**src/rtl/pipe_controller.sv**
```systemverilog
// Pipelined MIPS control unit: decodes opcode/funct in ID and carries the control
// bundle through ID/EX, EX/MEM and MEM/WB with bubble, stall and flush handling.
module pipe_controller #(
   parameter int ALUCTRL_W = 3,
   parameter bit EXT_OPS   = 1'b1
) (
   input  logic                 clk,
   input  logic                 rst_n,
   input  logic [5:0]           opcode_d,
   input  logic [5:0]           funct_d,
   input  logic                 flush_e,
   input  logic                 stall_e,
   output logic                 jump_d,
   output logic                 branch_d,
   output logic                 alusrc_e,
   output logic                 regdst_e,
   output logic [ALUCTRL_W-1:0] alu_control_e,
   output logic                 regwrite_e,
   output logic                 memtoreg_e,
   output logic                 illegal_e,
   output logic                 memwrite_m,
   output logic                 memen_m,
   output logic                 regwrite_m,
   output logic                 memtoreg_m,
   output logic                 regwrite_w,
   output logic                 memtoreg_w
);

   localparam logic [5:0] OP_RTYPE = 6'b000000;
   localparam logic [5:0] OP_LW    = 6'b100011;
   localparam logic [5:0] OP_SW    = 6'b101011;
   localparam logic [5:0] OP_BEQ   = 6'b000100;
   localparam logic [5:0] OP_ADDI  = 6'b001000;
   localparam logic [5:0] OP_J     = 6'b000010;
   localparam logic [5:0] OP_ANDI  = 6'b001100;
   localparam logic [5:0] OP_ORI   = 6'b001101;
   localparam logic [5:0] OP_SLTI  = 6'b001010;

   localparam logic [2:0] ALU_AND = 3'b000;
   localparam logic [2:0] ALU_OR  = 3'b001;
   localparam logic [2:0] ALU_ADD = 3'b010;
   localparam logic [2:0] ALU_SUB = 3'b110;
   localparam logic [2:0] ALU_SLT = 3'b111;

   typedef struct packed {
      logic       rw;
      logic       rd;
      logic       as;
      logic       br;
      logic       mw;
      logic       mtr;
      logic       j;
      logic       me;
      logic [2:0] alu;
      logic       illegal;
   } dec_t;

   typedef struct packed {
      logic                 rw;
      logic                 mtr;
      logic                 mw;
      logic                 me;
      logic                 as;
      logic                 rd;
      logic [ALUCTRL_W-1:0] alu;
      logic                 illegal;
   } idex_t;

   typedef struct packed {
      logic rw;
      logic mtr;
      logic mw;
      logic me;
   } exmem_t;

   typedef struct packed {
      logic rw;
      logic mtr;
   } memwb_t;

   dec_t   dec;
   idex_t  idex_d,  idex_q;
   exmem_t exmem_d, exmem_q;
   memwb_t memwb_d, memwb_q;

   // NOTE: every combinational output gets a default first so no path infers a latch.
   always_comb begin
      dec = '0;
      unique case (opcode_d)
         OP_RTYPE: begin
            dec.rw = 1'b1;
            dec.rd = 1'b1;
            case (funct_d)
               6'b100000: dec.alu = ALU_ADD;
               6'b100010: dec.alu = ALU_SUB;
               6'b100100: dec.alu = ALU_AND;
               6'b100101: dec.alu = ALU_OR;
               6'b101010: dec.alu = ALU_SLT;
               default: begin
                  dec         = '0;
                  dec.illegal = 1'b1;
               end
            endcase
         end
         OP_LW:   begin dec.rw = 1'b1; dec.as = 1'b1; dec.mtr = 1'b1; dec.me = 1'b1; dec.alu = ALU_ADD; end
         OP_SW:   begin dec.as = 1'b1; dec.mw = 1'b1; dec.me = 1'b1; dec.alu = ALU_ADD; end
         OP_BEQ:  begin dec.br = 1'b1; dec.alu = ALU_SUB; end
         OP_ADDI: begin dec.rw = 1'b1; dec.as = 1'b1; dec.alu = ALU_ADD; end
         OP_J:    dec.j = 1'b1;
         OP_ANDI, OP_ORI, OP_SLTI: begin
            if (EXT_OPS) begin
               dec.rw  = 1'b1;
               dec.as  = 1'b1;
               dec.alu = (opcode_d == OP_ANDI) ? ALU_AND :
                         (opcode_d == OP_ORI)  ? ALU_OR  : ALU_SLT;
            end else begin
               dec.illegal = 1'b1;
            end
         end
         default: dec.illegal = 1'b1;
      endcase
   end

   assign jump_d   = dec.j;
   assign branch_d = dec.br;

   // Flush wins over stall at ID/EX; a stall always pushes a bubble into EX/MEM.
   always_comb begin
      idex_d = idex_q;
      if (flush_e) begin
         idex_d = '0;
      end else if (!stall_e) begin
         idex_d.rw      = dec.rw;
         idex_d.mtr     = dec.mtr;
         idex_d.mw      = dec.mw;
         idex_d.me      = dec.me;
         idex_d.as      = dec.as;
         idex_d.rd      = dec.rd;
         idex_d.alu     = ALUCTRL_W'(dec.alu);
         idex_d.illegal = dec.illegal;
      end

      exmem_d = '0;
      if (!stall_e) begin
         exmem_d.rw  = idex_q.rw;
         exmem_d.mtr = idex_q.mtr;
         exmem_d.mw  = idex_q.mw;
         exmem_d.me  = idex_q.me;
      end

      memwb_d.rw  = exmem_q.rw;
      memwb_d.mtr = exmem_q.mtr;
   end

   // NOTE: state registers use non-blocking assignments so all stages advance together.
   // NOTE: the all-zero reset value is the bubble, so reset discards in-flight bundles.
   always_ff @(posedge clk or negedge rst_n) begin
      if (!rst_n) begin
         idex_q  <= '0;
         exmem_q <= '0;
         memwb_q <= '0;
      end else begin
         idex_q  <= idex_d;
         exmem_q <= exmem_d;
         memwb_q <= memwb_d;
      end
   end

   assign alusrc_e      = idex_q.as;
   assign regdst_e      = idex_q.rd;
   assign alu_control_e = idex_q.alu;
   assign regwrite_e    = idex_q.rw;
   assign memtoreg_e    = idex_q.mtr;
   assign illegal_e     = idex_q.illegal;
   assign memwrite_m    = exmem_q.mw;
   assign memen_m       = exmem_q.me;
   assign regwrite_m    = exmem_q.rw;
   assign memtoreg_m    = exmem_q.mtr;
   assign regwrite_w    = memwb_q.rw;
   assign memtoreg_w    = memwb_q.mtr;

endmodule

```
**config.mk**
```make
export PLATFORM = asap7
export DESIGN_NAME = pipe_controller
export DESIGN_NICKNAME = d
export VERILOG_FILES = /design/src/rtl/pipe_controller.sv
export SDC_FILE = /design/constraint.sdc
export NUM_CORES = 1
export LEC_CHECK = 0
export ABC_AREA = 1
export BUFFER_PORTS_ARGS = -buffer_cell BUFx2_ASAP7_75t_R
export CAP_MARGIN = 20
export CORE_MARGIN = 1
export CORE_UTILIZATION = 57
export CORNER = BC
export CTS_CLUSTER_DIAMETER = 10
export DETAILED_ROUTE_END_ITERATION = 16
export GPL_ROUTABILITY_DRIVEN = 0
export HOLD_SLACK_MARGIN = 6.0
export PLACE_DENSITY = 0.85
export SLEW_MARGIN = 20
export SYNTH_ARGS = -nofsm -noshare
export SYNTH_HDL_FRONTEND = slang
export SYNTH_SLANG_ARGS = --single-unit
export TNS_END_PERCENT = 5
```
**constraint.sdc**
```tcl
# times in ps, capacitances in fF
create_clock -name clk -period 210 [get_ports clk]
set_input_delay 0 -clock clk [delete_from_list [all_inputs] [get_ports clk]]
set_output_delay 0 -clock clk [all_outputs]
set_load 2 [all_outputs]
```
==> results of run 1 <==
==> power by group through the flow <==
stage / sequential (mW) / clock, mW / combinational (mW)
after detailed placement: 0.0688 / 0 / 0.0452
after CTS: 0.0667 / 0.0769 / 0.0509
after floorplan: 0.0687 / 0 / 0.0300
final: 0.0667 / 0.0765 / 0.0511
after global routing: 0.0667 / 0.0810 / 0.0533
after global placement: 0.0687 / 0 / 0.0445
==> layout make-up <==
class / instances / area [um^2]
timing repair buffer: 47 / 3.43
multi-input combinational: 73 / 7.89
inverter: 31 / 1.44
tie: 16 / 0.700
tap: 38 / 1.11
clock buffer: 4 / 0.394
sequential: 16 / 6.07
fill: 145 / 5.57
==> cell usage in the layout (no fill, tap or decap) <==
cell type / n
AND3x1: 1
NOR3x1: 3
INVx2: 6
BUFx8: 1
NOR2x2: 4
AO32x1: 1
NAND2x1: 17
AND2x2: 1
DFFASRHQNx1: 16
NAND2x2: 2
AO21x2: 1
NAND3x1: 6
AOI21x1: 4
TIEHIx1: 16
NOR2x1: 22
OAI22x1: 1
OA21x2: 1
OAI21x1: 9
BUFx2: 50
INVx1: 25
==> what timing repair did <==
action                    CTS  global route
hold endpoints to repair   28             0
setup buffers               0             0
hold buffers               16             0
==> flip-flops by register name, indices dropped and copies added, names as in the netlist <==
register	flops
alu_control_e	3
idex_q	2
alusrc_e	1
illegal_e	1
memen_m	1
memtoreg_e	1
memtoreg_m	1
memtoreg_w	1
memwrite_m	1
regdst_e	1
regwrite_e	1
regwrite_m	1
regwrite_w	1
==> logic make-up after synthesis <==
kind of cell	share of synthesized area
other	0.00278
AO/OA/AOI/OAI	0.126
flip-flops	0.385
buffers and inverters	0.111
AND/OR/NAND/NOR	0.375
==> worst max-delay path by stage <==
stage	slack, ps	end	start
4_1_cts	92	regwrite_e	opcode_d[3]
2_1_floorplan	100	regwrite_e	regwrite_e
5_1_grt	87	regwrite_e	opcode_d[3]
3_3_place_gp	84	regwrite_e	opcode_d[2]
6_report	91	regwrite_e	opcode_d[3]
3_5_place_dp	81	regwrite_e	opcode_d[3]
==> worst max-delay path: stages <==
cell	delay [ps]
BUFx2	10
BUFx2	13
BUFx2	16
INVx2	13
NOR2x1	16
INVx2	11
AOI21x1	12
NOR2x1	16
NOR2x1	11
NOR2x1	9
NAND2x1	10
==> per-stage QoR <==
stage	utilization	worst slack, ps	area, um^2	instances	hold slack [ps]
6_report	0.791	90.8	21.0	225	6.43
5_1_grt	0.791	87.5	21.0	225	6.85
4_1_cts	0.791	92.1	21.0	225	6.22
3_5_place_dp	0.732	81.0	19.5	205	6.10
3_3_place_gp	0.732	83.8	19.5	205	5.67
2_1_floorplan	-	100	16.4	140	-16.9
==> routing by layer <==
metal  vias to the layer above  GRT usage  routed length [um]
M7                           -          0                   0
M6                           0          0                   0
M5                           0     0.0332                  14
M4                          17     0.0268                  28
M3                          66      0.154                 143
M2                         594      0.131                  84
M1                         476          -                   -
==> results by group, run 1 <==
Run status
  • Outcome: complete, no violations

Clock network
  • Root buf cell: BUFx2
  • Htree depth: 1
  • Cts bufs inserted: 3
  • TritonCTS clock tree: built
  • Worst-Skew Late Latency: approximately 32 ps
  • Clk slew on worst S/H paths: around 20 ps
  • Clock tree buffer depth: 2
  • Num Clock Sinks: 16
  • Cts repair resizes: 0

Critical path
  • Startpoint class of the critical path: input pin
  • CP required: 229 ps
  • CP Capture Type: register
  • Critical path class: input pin to register
  • Worst reg2reg path endpoint: regwrite_e
  • Max FO, Critical Path: 5
  • FF-to-FF Start: regwrite_e
  • Worst R2R Path Depth: 5
  • WP data arrival: 138 ps
  • R2R Setup Slk: 97 ps

Place
  • Dpl hpwl: 223 um
  • Input/output buffers: 31

Floorplan
  • Rows: 19
  • Die area: 52.6 um^2
  • Starting Density: 0.592
  • Core Region: 26.6 um^2
  • Number of I/O pins: 32
  • Die X: 7.26 um
  • Die Y: 7.26 um

Power
  • Switch share: 0.358
  • Share of total power in sequential cells: 0.343
  • Comb pwr share: 0.263
  • Leakage: 9.92 nW
  • Share of total power in the clock network: 0.394
  • Max VDD drop: 0.00588 V
  • Sw Pwr: 69.5 uW
  • Pwr Total: 194 uW
  • Cell area power density: 9240 mW/mm^2
  • Internal power: 125 uW

Routing
  • Drt initial violations: 33
  • Via/cell ratio: 5.12
  • Drt drc: 0
  • WL final: 270 um
  • Vias: 1153
  • First-pass detailed-route iteration total: 2
  • Routed length per instance: 1.20 um
  • Post-route ant nets: 0

Final layout
  • Nets@finish: ~200
  • Share of cells above drive strength 1: 0.353
  • Antenna cells: 0
  • Layout area overhead: 33.5%

Timing
  • Final period utilization: 0.567
  • Final setup fails: 0
  • Final Hold Viols: 0
  • Slew Limit Headroom: 0.837
  • Setup TNS: 0 ps
  • Final-report max-slew violation count: 0
  • FMAX: 8.39 GHz
  • Tmin final: 119 ps
  • Worst slew pin tran: roughly 52 ps
  • Clock Skews: roughly 2.4 ps
  • Unrepaired setup endpoints after global routing: no

Synthesis
  • Synth area leader: DFFASRHQNx1
  • Share of flip-flops with an asynchronous set or reset: 1.00
  • Ranking of synthesized cells by area: DFFASRHQNx1 (39%), NOR2x1 (12%), NAND2x1 (9.4%)
  • Post-Syn Instances: 125
  • Seq cells post-synth: 16
  • Synth Flop Type: DFFASRHQNx1
  • Mapped Area: roughly 16 um^2
  • Top-count cell post-synth: INVx1
  • Top cells by count, synth: INVx1 (25), NOR2x1 (22), NAND2x1 (17), DFFASRHQNx1 (16), OAI21x1 (9)
  • Top-area cell type share of the netlist area: 0.385
  • Netlist cell types: 20
  • Yosys warnings: 1
  • Post-synthesis sequential area ratio: 0.385
  • Post-Syn Area per Cell: approximately 0.13 um^2

Global routing
  • Remaining global-route overflow: 0
  • GRT Util Overall: 0.0707
  • First-pass GRT wire length: 473 um
  • Largest net degree at the start of global routing: 17
  • Vias in the first global route: between 1000 and 1500

Hold path
  • Worst hold path class: input pin to register
  • Worst Hold Depth: 6
  • Hold path endpoint: illegal_e
  • Worst min-delay path startpoint: funct_d[5]

Flow run
  • Max cap viols: 0
(Power assumes the default switching activity.)
==> inputs of run 2 (changes only) <==
--- a/config.mk
+++ b/config.mk
@@ -9,13 +9,13 @@
 export BUFFER_PORTS_ARGS = -buffer_cell BUFx2_ASAP7_75t_R
 export CAP_MARGIN = 20
 export CORE_MARGIN = 1
-export CORE_UTILIZATION = 57
+export CORE_UTILIZATION = 48
 export CORNER = BC
 export CTS_CLUSTER_DIAMETER = 10
 export DETAILED_ROUTE_END_ITERATION = 16
 export GPL_ROUTABILITY_DRIVEN = 0
 export HOLD_SLACK_MARGIN = 6.0
-export PLACE_DENSITY = 0.85
+export PLACE_DENSITY = 0.76
 export SLEW_MARGIN = 20
 export SYNTH_ARGS = -nofsm -noshare
 export SYNTH_HDL_FRONTEND = slang
==> constraint.sdc (replaced) <==
# times in ps, capacitances in fF
create_clock -name clk -period 105 [get_ports clk]
set_input_delay 0 -clock clk [delete_from_list [all_inputs] [get_ports clk]]
set_output_delay 0 -clock clk [all_outputs]
set_load 2 [all_outputs]
==> results by group, run 2 (synthesized netlist as in run 1, its figures left out) <==
Run status
  • Outcome: complete, no violations

Global routing
  • Remaining global-route overflow: 0
  • GRT Util Overall: 0.0637
  • First-pass GRT wire length: 489 um
  • Vias in the first global route: 1260
  • Largest net degree at the start of global routing: 17

Floorplan
  • Number of I/O pins: 32
  • Core Region: between 30 and 40 um^2
  • Rows: 20
  • Starting Density: 0.514
  • Die Y: 7.73 um
  • Die area: 59.7 um^2
  • Die X: roughly 7.7 um

Place
  • Dpl hpwl: 249 um
  • Placed cell area: about 21 um^2
  • Input/output buffers: 31

Flow run
  • Max cap viols: 0

Power
  • Max VDD drop: 0.0126 V
  • Cell area power density: 15600 mW/mm^2
  • Pwr Total: 356 uW
  • Leakage: around 12 nW

Routing
  • Via/cell ratio: ~5
  • Routed length per instance: 1.18 um
  • Post-route ant nets: 0
  • First-pass detailed-route iteration total: 2
  • WL final: 289 um
  • Drt drc: 0
  • Vias: 1195
  • M4 wire len: 25 um
  • Drt initial violations: 13
  • M2 wire length: 92 um
  • M3 WL: 159 um

Timing
  • Clock Skews: 0.214 ps
  • Final Hold Viols: 0
  • Setup TNS: 0 ps
  • Final-report max-slew violation count: 0
  • Final setup fails: 0
  • Tmin final: 103 ps
  • Worst slew pin tran: about 52 ps
  • FMAX: 9.67 GHz
  • Unrepaired setup endpoints after global routing: yes
  • Final period utilization: 0.985
  • Slew Limit Headroom: 0.839

Final layout
  • Share of cells above drive strength 1: 0.424
  • Layout area overhead: 44.6%
  • Most frequent cells in the layout: BUFx2 (39), BUFx3 (30), INVx1 (22), NOR2x1 (22), NAND2x1 (17)
  • Nets@finish: approximately 220
  • Max reg flops: 3
  • Antenna cells: 0
  • Post-route cell area: 22.8 um^2
  • Most common cell after layout, fill and taps aside: BUFx2
  • Fillers: 164

Clock network
  • Htree depth: 1
  • Cts bufs inserted: 3
  • TritonCTS clock tree: built
  • Worst-Skew Late Latency: 31 ps
  • Root buf cell: BUFx2
  • Clk slew on worst S/H paths: between 15 and 20 ps
  • Clock tree buffer depth: 2
  • Num Clock Sinks: 16

Critical path
  • CP Capture Type: output pin
  • Sequence of cells on the critical path: INVx2, BUFx3
  • Max FO, Critical Path: 2
  • Top Family by Delay on Critical Path: flip-flops
  • Crit-path max cell delay: 48 ps
  • Worst path slowest cell: DFFASRHQNx1
  • CP required: 105 ps
  • WP data arrival: 103 ps
  • Critical path class: register to output pin
  • Startpoint class of the critical path: register
  • WP buf/inv: 2

Hold path
  • Worst hold path class: input pin to register
run 2: cell count changes in the layout (fill, tap and decap cells not counted), sizes merged:
| cell | delta |
|---|---|
| BUF | +18 |
run 2: report_power, final:
| part | leakage (nW) | total, mW | internal (mW) | switching (mW) |
|---|---|---|---|---|
| Sequential | 1.61 | 0.134 | 0.132 | 0.00154 |
| Clock | 0.130 | 0.105 | 0.0389 | 0.0657 |
| Combinational | 10.4 | 0.118 | 0.0489 | 0.0691 |
run 2: cell type report:
cell class / count / area [um^2] / area share
inverter: 31 / 1.49 / 0.0653
sequential: 16 / 6.07 / 0.266
tie: 16 / 0.700 / 0.0307
tap: 40 / 1.17 / 0.0512
multi-input combinational: 73 / 7.89 / 0.346
timing repair buffer: 66 / 5.25 / 0.230
clock buffer: 3 / 0.219 / 0.00960
run 2: worst reg2reg max path: stages (launching register included):
cell and delay [ps]:
DFFASRHQNx1 48, INVx2 10, NAND2x1 9, OAI21x1 8, NOR2x1 10, NAND2x1 8
run 2: metal layers:
metal  global-route usage  up-vias  share of wire
M1                      -      513              -
M2                  0.115      612           0.32
M3                  0.144       56           0.55
M4                 0.0203       14          0.087
M5                 0.0293        0          0.042
M6                      0        0              0
M7                      0        -              0
run 2: path summary, 6_finish.rpt:
kind,startpoint,to,slack (ps),cells after the start
max in group asynchronous,rst_n,memtoreg_e,73,5
worst max-delay path,regwrite_e,regwrite_e,2,2
worst min register to register,memtoreg_m,memtoreg_w,34,1
min in group asynchronous,rst_n,alu_control_e[0],18,5
worst min-delay path,funct_d[5],illegal_e,7,6
worst max register to register,regwrite_e,regwrite_e,2,5
run 2: timing repair:
| item | 4_1_cts | 5_1_grt |
|---|---|---|
| setup buffers | 1 | 1 |
| pin swaps | 1 | 2 |
| hold buffers | 10 | 1 |
| hold endpoints to repair | 28 | 4 |
| gates resized for setup | 2 | 5 |
| setup endpoints to repair | 4 | 7 |
run 2: per-stage QoR:
stage	util	std cells	setup WS [ps]	hold WS [ps]
floorplan	-	140	-2.33	-16.9
global placement	0.701	229	-13.0	5.91
detailed placement	0.701	229	-16.6	5.91
CTS	0.736	243	-0.0114	6.12
global route	0.744	245	-2.21	8.75
finish	0.744	245	1.56	6.95
